### config.mk
export PLATFORM = asap7
export DESIGN_NAME = serial_rx_flat
export DESIGN_NICKNAME = d
export VERILOG_FILES = /design/src/rtl/serial_pkg.sv /design/src/rtl/serial_rx_if.sv /design/src/rtl/rx_fifo.sv /design/src/rtl/serial_rx.sv /design/src/flat_wrapper.sv
export SDC_FILE = /design/constraint.sdc
export NUM_CORES = 1
export LEC_CHECK = 0
export BUFFER_PORTS_ARGS = -buffer_cell BUFx2_ASAP7_75t_R
export CELL_PAD_IN_SITES_DETAIL_PLACEMENT = 0
export CELL_PAD_IN_SITES_GLOBAL_PLACEMENT = 2
export CORE_MARGIN = 1
export CORE_UTILIZATION = 30
export CORNER = WC
export DETAILED_ROUTE_END_ITERATION = 12
export GPL_ROUTABILITY_DRIVEN = 0
export PLACE_DENSITY_LB_ADDON = 0.1
export SLEW_MARGIN = 20
export SYNTH_ARGS = -nofsm -noshare
export SYNTH_HDL_FRONTEND = slang
export SYNTH_HIERARCHICAL = 1
export SYNTH_MINIMUM_KEEP_SIZE = 0
export SYNTH_SLANG_ARGS = --single-unit
### constraint.sdc
# times in ps, capacitances in fF
create_clock -name clock -period 865 [get_ports clock]
set_clock_uncertainty 5 [all_clocks]
set_input_delay 173 -clock clock [delete_from_list [all_inputs] [get_ports clock]]
set_output_delay 173 -clock clock [all_outputs]
set_load 5 [all_outputs]
### src/rtl/serial_pkg.sv
// ==== serial_pkg: shared types and register map for the serial receiver ====
// Rev 1.0
`default_nettype none

package serial_pkg;

  typedef enum logic [1:0] {
    IDLE  = 2'd0,
    START = 2'd1,
    DATA  = 2'd2,
    STOP  = 2'd3
  } rx_state_t;

  localparam logic [31:0] SERIAL_RX_DATA   = 32'h0000_0000;
  localparam logic [31:0] SERIAL_RX_STATUS = 32'h0000_0004;

  localparam int ST_VALID = 0;
  localparam int ST_FULL  = 1;
  localparam int ST_FERR  = 2;
  localparam int ST_OVR   = 3;

endpackage

`default_nettype wire

### src/rtl/serial_rx_if.sv
// ==== serial_rx_if: data-memory bus slice seen by the serial receiver ====
// Rev 1.0
`default_nettype none

interface serial_rx_if;
  logic        sel;
  logic        re;
  logic [31:0] addr;
  logic [31:0] dout;

  modport master (output sel, output re, output addr, input dout);
  modport slave  (input sel, input re, input addr, output dout);
endinterface

`default_nettype wire

### src/rtl/rx_fifo.sv
// ==== rx_fifo: first-word-fall-through byte FIFO for received characters ====
// Rev 1.0
`default_nettype none

module rx_fifo #(
  parameter int DEPTH = 8
) (
  input  wire logic       clock,
  input  wire logic       reset,
  input  wire logic       push,
  input  wire logic       pop,
  input  wire logic [7:0] din,
  output logic      [7:0] head,
  output logic            empty,
  output logic            full
);

  localparam int AW = $clog2(DEPTH);

  logic [7:0]    mem [DEPTH];
  logic [AW-1:0] wr_ptr;
  logic [AW-1:0] rd_ptr;
  logic [AW:0]   count;
  logic          do_push;
  logic          do_pop;

  assign empty   = (count == '0);
  assign full    = (count == (AW+1)'(DEPTH));
  assign do_pop  = pop & ~empty;
  // A pop in the same cycle frees the slot, so a push into a full FIFO still lands.
  assign do_push = push & (~full | do_pop);
  assign head    = empty ? 8'h00 : mem[rd_ptr];

  always_ff @(posedge clock) begin
    if (do_push) begin
      mem[wr_ptr] <= din;
    end
  end

  always_ff @(posedge clock) begin
    if (reset) begin
      wr_ptr <= '0;
      rd_ptr <= '0;
      count  <= '0;
    end else begin
      if (do_push) begin
        wr_ptr <= wr_ptr + AW'(1);
      end
      if (do_pop) begin
        rd_ptr <= rd_ptr + AW'(1);
      end
      case ({do_push, do_pop})
        2'b10:   count <= count + (AW+1)'(1);
        2'b01:   count <= count - (AW+1)'(1);
        default: count <= count;
      endcase
    end
  end

endmodule

`default_nettype wire

### src/rtl/serial_rx.sv
// ==== serial_rx: UART 8N1 receiver with receive FIFO and DATA/STATUS registers ====
// Rev 1.0
`default_nettype none

module serial_rx
  import serial_pkg::*;
#(
  parameter int CLKS_PER_BIT = 434,
  parameter int FIFO_DEPTH   = 8
) (
  input  wire logic   clock,
  input  wire logic   reset,
  input  wire logic   rx,
  serial_rx_if.slave  bus
);

  localparam int            CW        = $clog2(CLKS_PER_BIT);
  localparam logic [CW-1:0] HALF_LOAD = CW'(CLKS_PER_BIT / 2 - 1);
  localparam logic [CW-1:0] FULL_LOAD = CW'(CLKS_PER_BIT - 1);

  rx_state_t     state, state_n;
  logic [CW-1:0] cnt, cnt_n;
  logic [2:0]    bitidx, bitidx_n;
  logic [7:0]    shreg, shreg_n;
  logic          overrun, overrun_n;
  logic          frame_err, frame_err_n;
  logic          rx_meta, rx_sync, rx_prev;
  logic          push, ovr_set, ferr_set;
  logic          pop_req, clr_req, pop_ok;
  logic [7:0]    head;
  logic          empty, full;
  logic          unused_addr;

  assign unused_addr = ^{bus.addr[31:3], bus.addr[1:0]};
  assign pop_req     = bus.sel & bus.re & (bus.addr[2] == SERIAL_RX_DATA[2]);
  assign clr_req     = bus.sel & bus.re & (bus.addr[2] == SERIAL_RX_STATUS[2]);
  assign pop_ok      = pop_req & ~empty;

  always_ff @(posedge clock) begin
    if (reset) begin
      rx_meta   <= 1'b1;
      rx_sync   <= 1'b1;
      rx_prev   <= 1'b1;
      state     <= IDLE;
      cnt       <= '0;
      bitidx    <= '0;
      shreg     <= '0;
      overrun   <= 1'b0;
      frame_err <= 1'b0;
    end else begin
      rx_meta   <= rx;
      rx_sync   <= rx_meta;
      rx_prev   <= rx_sync;
      state     <= state_n;
      cnt       <= cnt_n;
      bitidx    <= bitidx_n;
      shreg     <= shreg_n;
      overrun   <= overrun_n;
      frame_err <= frame_err_n;
    end
  end

  always_comb begin
    state_n  = state;
    cnt_n    = cnt;
    bitidx_n = bitidx;
    shreg_n  = shreg;
    push     = 1'b0;
    ovr_set  = 1'b0;
    ferr_set = 1'b0;
    case (state)
      IDLE: begin
        if (rx_prev & ~rx_sync) begin
          state_n = START;
          cnt_n   = HALF_LOAD;
        end
      end
      START: begin
        if (cnt == '0) begin
          if (!rx_sync) begin
            state_n  = DATA;
            cnt_n    = FULL_LOAD;
            bitidx_n = 3'd0;
          end else begin
            state_n = IDLE;
          end
        end else begin
          cnt_n = cnt - CW'(1);
        end
      end
      DATA: begin
        if (cnt == '0) begin
          shreg_n  = {rx_sync, shreg[7:1]};
          cnt_n    = FULL_LOAD;
          bitidx_n = bitidx + 3'd1;
          if (bitidx == 3'd7) begin
            state_n = STOP;
          end
        end else begin
          cnt_n = cnt - CW'(1);
        end
      end
      STOP: begin
        if (cnt == '0) begin
          state_n = IDLE;
          if (rx_sync) begin
            if (!full || pop_ok) begin
              push = 1'b1;
            end else begin
              ovr_set = 1'b1;
            end
          end else begin
            ferr_set = 1'b1;
          end
        end else begin
          cnt_n = cnt - CW'(1);
        end
      end
      default: state_n = IDLE;
    endcase
    // A flag raised in the same cycle as a STATUS read survives the clear.
    overrun_n   = ovr_set  | (overrun   & ~clr_req);
    frame_err_n = ferr_set | (frame_err & ~clr_req);
  end

  rx_fifo #(
    .DEPTH (FIFO_DEPTH)
  ) u_fifo (
    .clock (clock),
    .reset (reset),
    .push  (push),
    .pop   (pop_req),
    .din   (shreg),
    .head  (head),
    .empty (empty),
    .full  (full)
  );

  always_comb begin
    bus.dout = '0;
    if (bus.addr[2] == SERIAL_RX_STATUS[2]) begin
      bus.dout[ST_VALID] = ~empty;
      bus.dout[ST_FULL]  = full;
      bus.dout[ST_FERR]  = frame_err;
      bus.dout[ST_OVR]   = overrun;
    end else begin
      bus.dout[8]   = ~empty;
      bus.dout[7:0] = head;
    end
  end

endmodule

`default_nettype wire

### src/flat_wrapper.sv
// flat-port wrapper written by rule: the top's interface ports become plain ports
module serial_rx_flat import serial_pkg::*;
#(
  parameter int CLKS_PER_BIT = 434,
  parameter int FIFO_DEPTH   = 8
)
  (clock, reset, rx, bus_sel, bus_re, bus_addr, bus_dout);
  serial_rx_if bus_i ();
  input  wire logic clock;
  input  wire logic reset;
  input  wire logic rx;
  input wire logic [$bits(bus_i.sel)-1:0] bus_sel;
  input wire logic [$bits(bus_i.re)-1:0] bus_re;
  input wire logic [$bits(bus_i.addr)-1:0] bus_addr;
  output wire logic [$bits(bus_i.dout)-1:0] bus_dout;
  assign bus_i.sel = bus_sel;
  assign bus_i.re = bus_re;
  assign bus_i.addr = bus_addr;
  assign bus_dout = bus_i.dout;
  serial_rx #(.CLKS_PER_BIT(CLKS_PER_BIT), .FIFO_DEPTH(FIFO_DEPTH)) u_core (.clock(clock), .reset(reset), .rx(rx), .bus(bus_i));
endmodule
Word level (Yosys, flattened, before mapping)
Memory sizes are Yosys's and may differ from the RTL's. A register that Yosys moved wholly into a read port is not among the register bits.
Index checks and enable logic that the tools add are counted.

word-level totals
  register bits after elaboration = 37
  latch bits = 0
  bits in writable memories = 64
  ROM bits = 0
  bits of input ports = 37
  output and inout bits = 32
  word-level logic and storage cells = 97
  memories kept = 1

cells by class
  add/subtract/negate cells = 6
  multipliers = 0
  divide/modulo/power cells = 0
  $lt $le $gt $ge = 0
  equal/unequal tests = 15
  shift-type cells = 0
  mux-type cells = 36
  bitwise operators = 16
  reductions and logical operators = 11

memories
  memory             words  width  rd ports  clocked after memory_dff  write ports  RTL line       text
  u_core.u_fifo.mem  8      8      1         1                         1            rx_fifo.sv:20  logic [7:0] mem [DEPTH];

operator list
  kind                 count
  $mux 9               5
  $pmux 9 s4           1
  $mux 3               5
  $mux 1               13
  $mux 2               6
  $ne 2x1->1 const B   5
  $add 3x1->3 const B  3
  $logic_not 9->1      1
  $sub 9x1->9 const B  1
  $and 1x1->1          8
  $mux 8               1
  $pmux 2 s4           1
  $pmux 4 s2           1
  $eq 2x2->1 const B   3
  $pmux 3 s2           1
  $mux 5               1
  $not 1->1            5
  $reduce_and 5->1     1
  $add 4x1->4 const B  1
  $eq 2x1->1 const B   2
  $eq 4x4->1 const B   1
  $logic_not 4->1      1
  $mux 4               1
  $ne 2x2->1 const B   2
  other kinds (11)     14

Longest topological paths before layout
Gate-level depths: netlist of run 1.

  depth after elaboration = 11
  mapped depth = 14
  mapped depth without buffers = 14

By module
The synthesis of run 1 kept the hierarchy.

by module, submodules not included
  module     times used  cells an instance  area each (um2)
  rx_fifo    1           449                54.296
  serial_rx  1           214                24.801

Least setup slack after synthesis of run 1
OpenSTA, ideal clock, no wires.

  path type = register -> register
  from = register u_core.u_fifo.count[0]
  to = register u_core.u_fifo.count[2]
  arrival = 676.3 ps
  required time = 850.8 ps
  slack = 174.5 ps
  stages on the path, launching flop included = 15
  path buffers = 0
  cells stage by stage = DFFHQNx1 -> AND3x4 -> NAND2x2 -> INVx6 -> OR2x2 -> OA21x2 -> OR4x1 -> INVx1 -> OR3x1 -> INVx1 -> FAx1 -> INVx1 -> OR4x1 -> AND5x1 -> AO21x2

between the ends
  word-level cells in the longest chain between the ends = 11

ends and longest elaborated chain
  element                                          RTL line          text
  start, declared                                  rx_fifo.sv:23     logic [AW:0] count;
  start signal, assigned                           rx_fifo.sv:53     2'b10: count <= count + (AW+1)'(1);
  start signal, assigned                           rx_fifo.sv:54     2'b01: count <= count - (AW+1)'(1);
  start signal, assigned                           rx_fifo.sv:55     default: count <= count;
  $logic_not 4->1 *                                rx_fifo.sv:27     assign empty = (count == '0);
  via u_core.empty                                 serial_rx.sv:31   logic empty, full;
  $not 1->1 *                                      serial_rx.sv:37   assign pop_ok = pop_req & ~empty;
  $and 1x1->1 *                                    serial_rx.sv:37
  $logic_or 1x1->1 *                               serial_rx.sv:107  if (!full || pop_ok) begin
  $mux 1 *                                         serial_rx.sv:107
  $mux 1 *                                         serial_rx.sv:106  if (rx_sync) begin
  $mux 1 *                                         serial_rx.sv:104  if (cnt == '0) begin
  $mux 1 *                                         serial_rx.sv:71   case (state)
  via u_core.push                                  serial_rx.sv:28   logic push, ovr_set, ferr_set;
  $and 1x1->1 *                                    rx_fifo.sv:31     assign do_push = push & (~full | do_pop);
  $eq 2x1->1 or $eq 2x2->1 (tied branches)         rx_fifo.sv:52     case ({do_push, do_pop})
  $pmux 4 s2 or $reduce_bool 2->1 (tied branches)  n/a

Mark *: on every way through the listed nets, which the timed path passes. The rest lies on a longest branch.
A chain may end at the register's enable or synchronous reset.

==> impl_results.md, run 1 <==
- Final period util: 92.9%
- Yosys cell types: 38
- Peak VDD IR: between 0.001 and 0.0015 V
- Total chip power: 246 uW
- Routed vias/inst: slightly below 7
- Drc violations: 0
- Initial Util: roughly 31%
- Max Freq: between 1000 and 1500 MHz
- NetSw: between 60 and 70 uW
- CP endpoint kind: output pin
- Power Density: 2980 mW/mm^2
- WL/cell: ~2.2 microns
- Ratio of cells with drive above 1 in the final layout: 23.5%
- FFs w/ async S/R, synth: 0%
- Synth cell count leaders: DFFHQNx1 (104), INVx1 (95), AND3x1 (64)
- DR pass1 iterations: 4
- Top_reg_cell synth: DFFHQNx1
- Gate power share: 15.5%
- Total number of vias: around 5300
- Synth warnings: 34
- Cell family with most CP delay: flip-flops
- Sequential area share after synthesis: between 30% and 40%
- Post-CTS Setup Bufs: 0
- WL M3: 809 microns
- Number of buffers created by CTS: 9
- Largest net degree at the start of global routing: 37
- Area Overhead vs Synth: 4.35%
- Synth top area share: a little under two fifths
- Endpoints failing setup: 0
- Ant diodes: 0
- Hold_buf cts: 0
- ANT nets after route: 0
- Syn Inst Count: between 600 and 700
- HP Class: flop to flop
- Dominant cells by area after synthesis: DFFHQNx1 (38%), OA211x2 (7.4%), AND3x1 (7.1%), AO21x1 (7.0%), NAND2x1 (5.8%)
- Fin nets: 687
- Switching Fraction: roughly a quarter
- Leakage: around 1.1 uW
- First-pass GRT wire length: around 2700 microns
- Dpl hpwl: approximately 1100 microns
- WL M4: 71 microns
- Clk buf depth: 2
- Setup TNS: 0 ps
- Later-pin clock latency in the skew report: ~100 ps
- WP data arrival: 625 ps
- Rows: 59
- Chip width: between 15 and 20 microns
- Overall Global Routing Usage: 6.45%
- Part of the power in the clock network: between 30% and 40%
- Setup CP Type: flop to output pin
- M2 Wirelength: roughly 810 microns
- Core area: between 200 and 300 sq um
- WL final: 1730 microns
- Die H: around 18 microns
- Clock sinks: 104
- Internal power: about 180 uW
- Fillers: approximately 1300
- Clk slew on worst S/H paths: ~49 ps
- CTS tree: done
- Slew @ Worst Pin: around 200 ps
- WP data required: just under 700 ps
- Slew HR: 39.0%
- Count leader, synth: DFFHQNx1
- Max incr delay on CP: about 180 ps
- Boundary Pins: 69
- Die ar.: about 330 sq um
- Synthesized area: 79.1 sq um
- H-tree levels: 3
- Sequential group share of total power: about half
- Root buf cell: BUFx4
- Post-route worst setup slack: between 60 and 70 ps
- Post-CTS Resized: 0
- Slew Limit Fails: 0
- Critical-path maximum fanout: 36
- GRT overflow: 0
- Place WS: 112 ps
- Startpoint class of the critical path: flop
- Max Used Layer: M5
- CP cell instances: BUFx2 -> NAND2x1 -> OA211x2 -> OR3x1 -> AND3x1 -> AND2x2 -> BUFx2
- Status: complete, no violations
- Max_cap viols: 0
- Final Util: 32.0%
- Buf/Inv on CP: 2
- Vias in the first global route: ~5000
- RSZ-0062 raised after global routing: false
- Synthesized flop and latch total: around 100
- Iter 0 DRT Violations: 82
- Hold Vio Cnt, Final: 0
- CP max stage cell: DFFHQNx3
- Min cycle time layout: around 800 ps
- PortBufs: 14
- Post-Syn Area per Cell: about 0.12 sq um
- Most used cell, CP: BUFx2
- Largest area contributor in the netlist: DFFHQNx1
-- sequential cells by signal (all words and copies together) (netlist names), 2 cells and up, named ones only --
register              cells
u_core/u_fifo/rd_ptr      3
u_core/cnt                9
u_core/state              2
u_core/u_fifo/mem        64
u_core/shreg              8
u_core/u_fifo/count       4
u_core/u_fifo/wr_ptr      3
u_core/bitidx             3
-- layout make-up --
| type | count | area, sq um | share of cell area, % |
|---|---|---|---|
| clock buffers | 16 | 2.73 | 3.30 |
| inverters | 96 | 4.27 | 5.18 |
| multi-input cells | 393 | 39.0 | 47.3 |
| flip-flops and latches | 104 | 30.4 | 36.8 |
| well taps | 118 | 3.44 | 4.17 |
| tie cells | 23 | 1.01 | 1.22 |
| repair buffers | 22 | 1.74 | 2.10 |
-- final timing paths --
check                                      start                                   to  slack (ps)  cells past startpoint
max reg2reg  u_core/u_fifo/count[0]$_SDFFE_PP0P_  u_core/u_fifo/count[2]$_SDFFE_PP0P_         110                     14
min                    u_core/rx_meta$_SDFF_PP1_            u_core/rx_sync$_SDFF_PP1_          63                      1
max                                         flop                          bus_dout[6]          62                      7
min reg2reg            u_core/rx_meta$_SDFF_PP1_            u_core/rx_sync$_SDFF_PP1_          63                      1
-- metal layers --
| layer | track usage [%] | up-vias |
|---|---|---|
| M1 | - | 2168 |
| M2 | 15.8 | 2942 |
| M3 | 12.6 | 154 |
| M4 | 1.60 | 29 |
| M5 | 1.51 | 0 |
| M6 | 0 | 0 |
| M7 | 0 | - |
-- metrics by stage --
| step | cell area (sq um) | instances | hold slack (ps) |
|---|---|---|---|
| CTS | 82.3 | 770 | 63.1 |
| global placement | 79.5 | 754 | 62.9 |
| detailed placement | 79.5 | 754 | 63.0 |
| global route | 82.5 | 772 | 67.8 |
| finish | 82.5 | 772 | 62.9 |
| floorplan | 80.1 | 685 | 62.4 |
-- power groups by stage --
stage | clock, uW | sequential, uW | combinational (uW)
3_3_place_gp | 0 | 125 | 38.0
5_1_grt | 92.7 | 120 | 40.4
2_1_floorplan | 0 | 124 | 38.4
6_report | 87.9 | 120 | 38.2
4_1_cts | 89.6 | 120 | 38.3
3_5_place_dp | 0 | 125 | 38.2
-- cells in the final DEF, fill, tap and decap left out, types with 12 or more instances in the layout --
| cell type | netlist | final |
|---|---|---|
| OR3x1 | 29 | 29 |
| NAND2x1 | 52 | 52 |
| AND2x2 | 18 | 18 |
| BUFx2 | 58 | 19 |
| INVx1 | 95 | 95 |
| DFFHQNx1 | 104 | 103 |
| AND4x1 | 12 | 12 |
| OA21x2 | 16 | 16 |
| AO21x1 | 63 | 63 |
| TIELOx1 | 1 | 23 |
| AND3x1 | 64 | 64 |
| NOR2x1 | 17 | 17 |
| OA211x2 | 50 | 50 |
| OR2x2 | 14 | 14 |
-- logic make-up after synthesis --
group	share of synthesized area (%)
buffers and inverters	12.3
flip-flops	38.3
adder cells (fa/ha/maj)	0.258
XOR/XNOR	0.608
other	0.0553
AND/OR/NAND/NOR	27.8
AO/OA/AOI/OAI	20.6
Note: power is estimated with default switching activity, not from simulation.
==> run 2, diff against run 1 <==
- CORE_MARGIN: 1 -> 1.2
- PLACE_DENSITY: default -> 0.77
- PLACE_DENSITY_LB_ADDON: 0.1 -> default
==> impl_results.md, run 2 (synthesis results as in run 1) <==
- Dpl hpwl: 1060 microns
- Total number of vias: 5366
- Fin nets: between 600 and 700
- HP Class: flop to flop
- HP Start: u_core/rx_meta$_SDFF_PP1_
- WL final: between 1500 and 2000 microns
- CP cell instances: BUFx12f -> BUFx2 -> NAND2x1 -> OA211x2 -> OR3x1 -> AND3x1 -> AND2x2 -> BUFx2
- Startpoint class of the critical path: flop
- Status: complete, no violations
- Overall Global Routing Usage: around 5.4%
- ANT nets after route: 0
- WL M4: just under 100 microns
- PortBufs: 14
- Slew HR: ~47%
- Vias in the first global route: roughly 4900
- Boundary Pins: 69
- WL/cell: ~2.0 microns
- Reg with most FFs: u_core/u_fifo/mem
- Max incr delay on CP: 146 ps
- Hold Path Depth: 1
- Core area: roughly 260 sq um
- Number of buffers created by CTS: 9
- FF-to-FF Start: u_core/u_fifo/count[0]$_SDFFE_PP0P_
- Initial Util: between 30% and 40%
- Area Overhead vs Synth: 4.94%
- Chip width: 18.6 microns
- Leakage: roughly 1.1 uW
- CP max stage cell: DFFHQNx3
- WP data required: around 690 ps
- CP endpoint kind: output pin
- Hold Vio Cnt, Final: 0
- Ant diodes: 0
- Endpoints failing setup: 0
- Iter 0 DRT Violations: approximately 130
- Largest register FFs: between 60 and 70
- Most common cell after layout, fill and taps aside: DFFHQNx1
- GRT overflow: 0
- RSZ-0062 raised after global routing: false
- CTS tree: done
- Die ar.: approximately 350 sq um
- Post-CTS Setup Bufs: 0
- Min cycle time layout: around 760 ps
- Drc violations: 0
- Setup TNS: 0 ps
- H-tree levels: 3
- Later-pin clock latency in the skew report: between 100 and 150 ps
- Rows: slightly below 60
- Final instance area: slightly above 80 sq um
- Register-to-Register Path Depth: 14
- M2 Wirelength: slightly below 700 microns
- Slew @ Worst Pin: roughly 170 ps
- Register area: between 30 and 40 sq um
- WP data arrival: roughly 580 ps
- Max Freq: between 1000 and 1500 MHz
- Setup CP Type: flop to output pin
- Most frequent cells in the layout: DFFHQNx1 (103), INVx1 (95), AND3x1 (64)
- Power Density: roughly 2800 mW/mm^2
- DR pass1 iterations: 4
- Biggest registers after layout: u_core/u_fifo/mem: 64 flops, u_core/cnt: 9 flops, u_core/shreg: 8 flops
- WL M3: between 700 and 800 microns
- Fillers: ~1200
- Critical-path maximum fanout: 25
- Routed vias/inst: 6.96
- Max_cap viols: 0
- Die H: 18.6 microns
- Most used cell, CP: BUFx2
- Hold_buf cts: 0
- Clock sinks: 104
- Peak VDD IR: slightly above 0.0009 V
- Clk slew on worst S/H paths: ~50 ps
- Final period util: between 80% and 90%
- Clk buf depth: 2
- DP Area: ~80 sq um
- Post-CTS Resized: 0
- Area occupied by multi-input gates: between 30 and 40 sq um
- Largest net degree at the start of global routing: 28
- Root buf cell: BUFx4
- Slew Limit Fails: 0
- Ratio of cells with drive above 1 in the final layout: between 20% and 30%
- First-pass GRT wire length: about 2400 microns
## run 2: cell types whose count changed in the layout (fill, tap and decap cells not counted)
cell / delta
BUFx10: -4
BUFx2: -2
BUFx12: +1
BUFx12f: +1
BUFx3: -1
BUFx6f: -1
CKINVDCx5p33: +1
CKINVDCx6p67: +1
CKINVDCx8: +1
INVx3: +1
INVx5: +1
## run 2: final timing paths
path / endpoint / slack, ps
worst max-delay path: bus_dout[6] / 108
worst min-delay path: u_core/rx_sync$_SDFF_PP1_ / 63
worst max register to register: u_core/u_fifo/count[2]$_SDFFE_PP0P_ / 110
worst min register to register: u_core/rx_sync$_SDFF_PP1_ / 63
## run 2: where the power goes
group	switching [uW]	total (uW)	internal, uW
registers	3.67	120	116
logic	21.1	37.3	15.4
clock network	42.5	79.1	36.6
## run 2: metrics by stage
| stage | power [uW] | std cells | worst slack [ps] | util [%] | hold WS [ps] |
|---|---|---|---|---|---|
| 2_1_floorplan | 162 | 685 | 174 | - | 62.4 |
| 3_3_place_gp | 162 | 751 | 124 | 30.8 | 62.8 |
| 3_5_place_dp | 162 | 753 | 114 | 31.0 | 63.6 |
| 4_1_cts | 237 | 769 | 107 | 32.2 | 64.0 |
| 5_1_grt | 243 | 771 | 79.7 | 32.3 | 65.3 |
| 6_report | 236 | 771 | 108 | 32.3 | 63.5 |
## run 2: critical path, delay by kind of cell (launching register included)
kind,cells,cell delay (ps)
AOI/OAI and AO/OA,1,57
and+or+nand+nor,4,118
DFF,1,146
buffers and inverters,3,150
## run 2: final cells by class
cell class,instances,share of cell area [%]
tie cells,23,1.21
inverters,96,5.15
flip-flops and latches,104,36.6
repair buffers,21,2.37
clock inverters,5,1.41
well taps,118,4.15
multi-input cells,393,47.0
clock buffers,11,2.16
## run 2: metal layers
| metal | share of wire, % | vias to the layer above | global-route usage [%] |
|---|---|---|---|
| M4 | 6.4 | 31 | 1.64 |
| M1 | - | 2166 | - |
| M3 | 47 | 224 | 10.4 |
| M6 | 0 | 0 | 0 |
| M2 | 45 | 2945 | 13.3 |
| M7 | 0 | - | 0 |
| M5 | 1.7 | 0 | 1.06 |
==> run 3, diff against run 2 <==
- CORE_ASPECT_RATIO: default -> 0.5
- PLACE_DENSITY: 0.77 -> 0.79
- clock period: 865 -> 614 ps (I/O delays scaled with it)
==> impl_results.md, run 3 (synthesis results as in run 1) <==
- Status: finished with violations
- Failing checks: setup timing
- Die H: around 14 microns
- Core area: between 200 and 300 sq um
- Die ar.: ~350 sq um
- Max_cap viols: 0
- Area Overhead vs Synth: 7.13%
- Min cycle time layout: 634 ps
- Final instance area: ~85 sq um
- CP cell instances: BUFx12f -> OA211x2 -> OR3x1 -> AND3x1 -> NAND2x1 -> OAI21x1 -> BUFx3
- M2 Wirelength: between 700 and 800 microns
- PortBufs: 14
- Area occupied by multi-input gates: just under 40 sq um
- Biggest registers after layout: u_core/u_fifo/mem: 64 flops, u_core/cnt: 9 flops, u_core/shreg: 8 flops
- Slew @ Worst Pin: approximately 240 ps
- Fin nets: between 700 and 800
- GRT overflow: 0
- Slew HR: 25.9%
- HP Class: flop to flop
- Clk slew on worst S/H paths: 30 ps
- Endpoints failing setup: 6
- RSZ-0062 raised after global routing: true
- FF-to-FF setup slack: approximately 18 ps
- WL M4: around 93 microns
- Peak VDD IR: between 0.001 and 0.0015 V
- Sequential group share of total power: about half
- Vias in the first global route: 4844
- Most common cell after layout, fill and taps aside: DFFHQNx1
- Setup CP Type: flop to output pin
- WP data required: 486 ps
- Chip width: between 20 and 30 microns
- WL M3: approximately 730 microns
- WP data arrival: ~510 ps
- Part of the power in the clock network: approximately a third
- Rows: 41
- Boundary Pins: about 70
- Internal power: approximately 240 uW
- Max incr delay on CP: roughly 140 ps
- Slew Limit Fails: 0
- Power Density: roughly 3900 mW/mm^2
- WL final: 1640 microns
- Routed vias/inst: roughly 7
- Initial Util: around 31%
- Iter 0 DRT Violations: 114
- Ant diodes: 0
- Gate power share: around 17%
- Most frequent cells in the layout: DFFHQNx1 (103), INVx1 (94), AO21x1 (63)
- Total number of vias: between 5000 and 6000
- Overall Global Routing Usage: around 5.5%
- Dpl hpwl: about 1100 microns
- NetSw: between 90 and 100 uW
- Largest net degree at the start of global routing: 33
- Register area: 30.4 sq um
- Drc violations: 0
- Startpoint class of the critical path: flop
- Switching Fraction: a little over a quarter
- Critical-path maximum fanout: 16
- Root buf cell: BUFx8
- H-tree levels: 3
- Final Util: about 33%
- Fillers: around 1200
- CP max stage cell: DFFHQNx3
- ANT nets after route: 0
- CP endpoint kind: output pin
- Later-pin clock latency in the skew report: between 80 and 90 ps
- Max Freq: between 1500 and 2000 MHz
- First-pass GRT wire length: 2470 microns
- WHS: 63.8 ps
- DP Area: between 80 and 90 sq um
- WL/cell: between 2 and 2.5 microns
- Hold Vio Cnt, Final: 0
- Reg with most FFs: u_core/u_fifo/mem
- Largest register FFs: 64
- Final period util: 103%
- Leakage: approximately 1.2 uW
- Clock sinks: about 100
- Post-route worst setup slack: -20.2 ps
- Clk buf depth: 2
- CTS tree: done
- Place WS: 8.19 ps
- DR pass1 iterations: 4
- Ratio of cells with drive above 1 in the final layout: a little over a quarter
- Number of buffers created by CTS: 9
## run 3: cell types whose count changed in the layout (fill, tap and decap cells not counted), sizes merged
cell	delta
BUF	+31
CKINVDC	-2
## run 3: final cells by class
type	instances	area share, %
flip-flops and latches	104	35.8
repair buffers	50	5.92
multi-input cells	393	46.2
inverters	96	5.06
clock inverters	3	0.585
clock buffers	13	2.41
well taps	82	2.82
tie cells	23	1.19
## run 3: power by group through the flow
stage / clock [uW] / combinational (uW) / sequential [uW]
floorplan: 0 / 53.7 / 175
global placement: 0 / 57.4 / 174
detailed placement: 0 / 57.6 / 174
CTS: 108 / 57.9 / 168
global route: 113 / 60.8 / 168
finish: 107 / 57.9 / 168
## run 3: layer usage
layer  track usage [%]  vias up  share of wire, %
M1                   -     2224                 -
M2                13.8     3013                48
M3                10.0      225                45
M4                1.56       31               5.7
M5                1.31        0               1.9
M6                   0        0                 0
M7                   0        -                 0
## run 3: worst paths after layout
check                                       from  depth (start not counted)                             endpoint
min reg2reg            u_core/rx_meta$_SDFF_PP1_                          1            u_core/rx_sync$_SDFF_PP1_
max reg2reg  u_core/u_fifo/count[1]$_SDFFE_PP0P_                         14  u_core/u_fifo/count[2]$_SDFFE_PP0P_
min                    u_core/rx_meta$_SDFF_PP1_                          1            u_core/rx_sync$_SDFF_PP1_
max                                         flop                          7                          bus_dout[2]
## run 3: metrics by stage
step                total power, uW  setup TNS, ps  instances
floorplan                       228          -64.4        685
detailed placement              232              0        743
global placement                231              0        743
global route                    342           -164        764
CTS                             334          -39.8        759
finish                          333          -57.0        764
## run 3: critical path, delay by kind of cell, from the launching register on
family,cells,cell delay (ps)
flops,1,137
compound gates,2,75
simple gates,3,116
buf+inv,2,91
## run 3: repair_timing
item	in CTS	in global routing
hold endpoints to repair	0	0
cloned	0	3
setup buffers	0	2
pin swaps	0	14
hold buffers	0	0
endpoints found under the setup margin	4	10
gates resized for setup	7	25
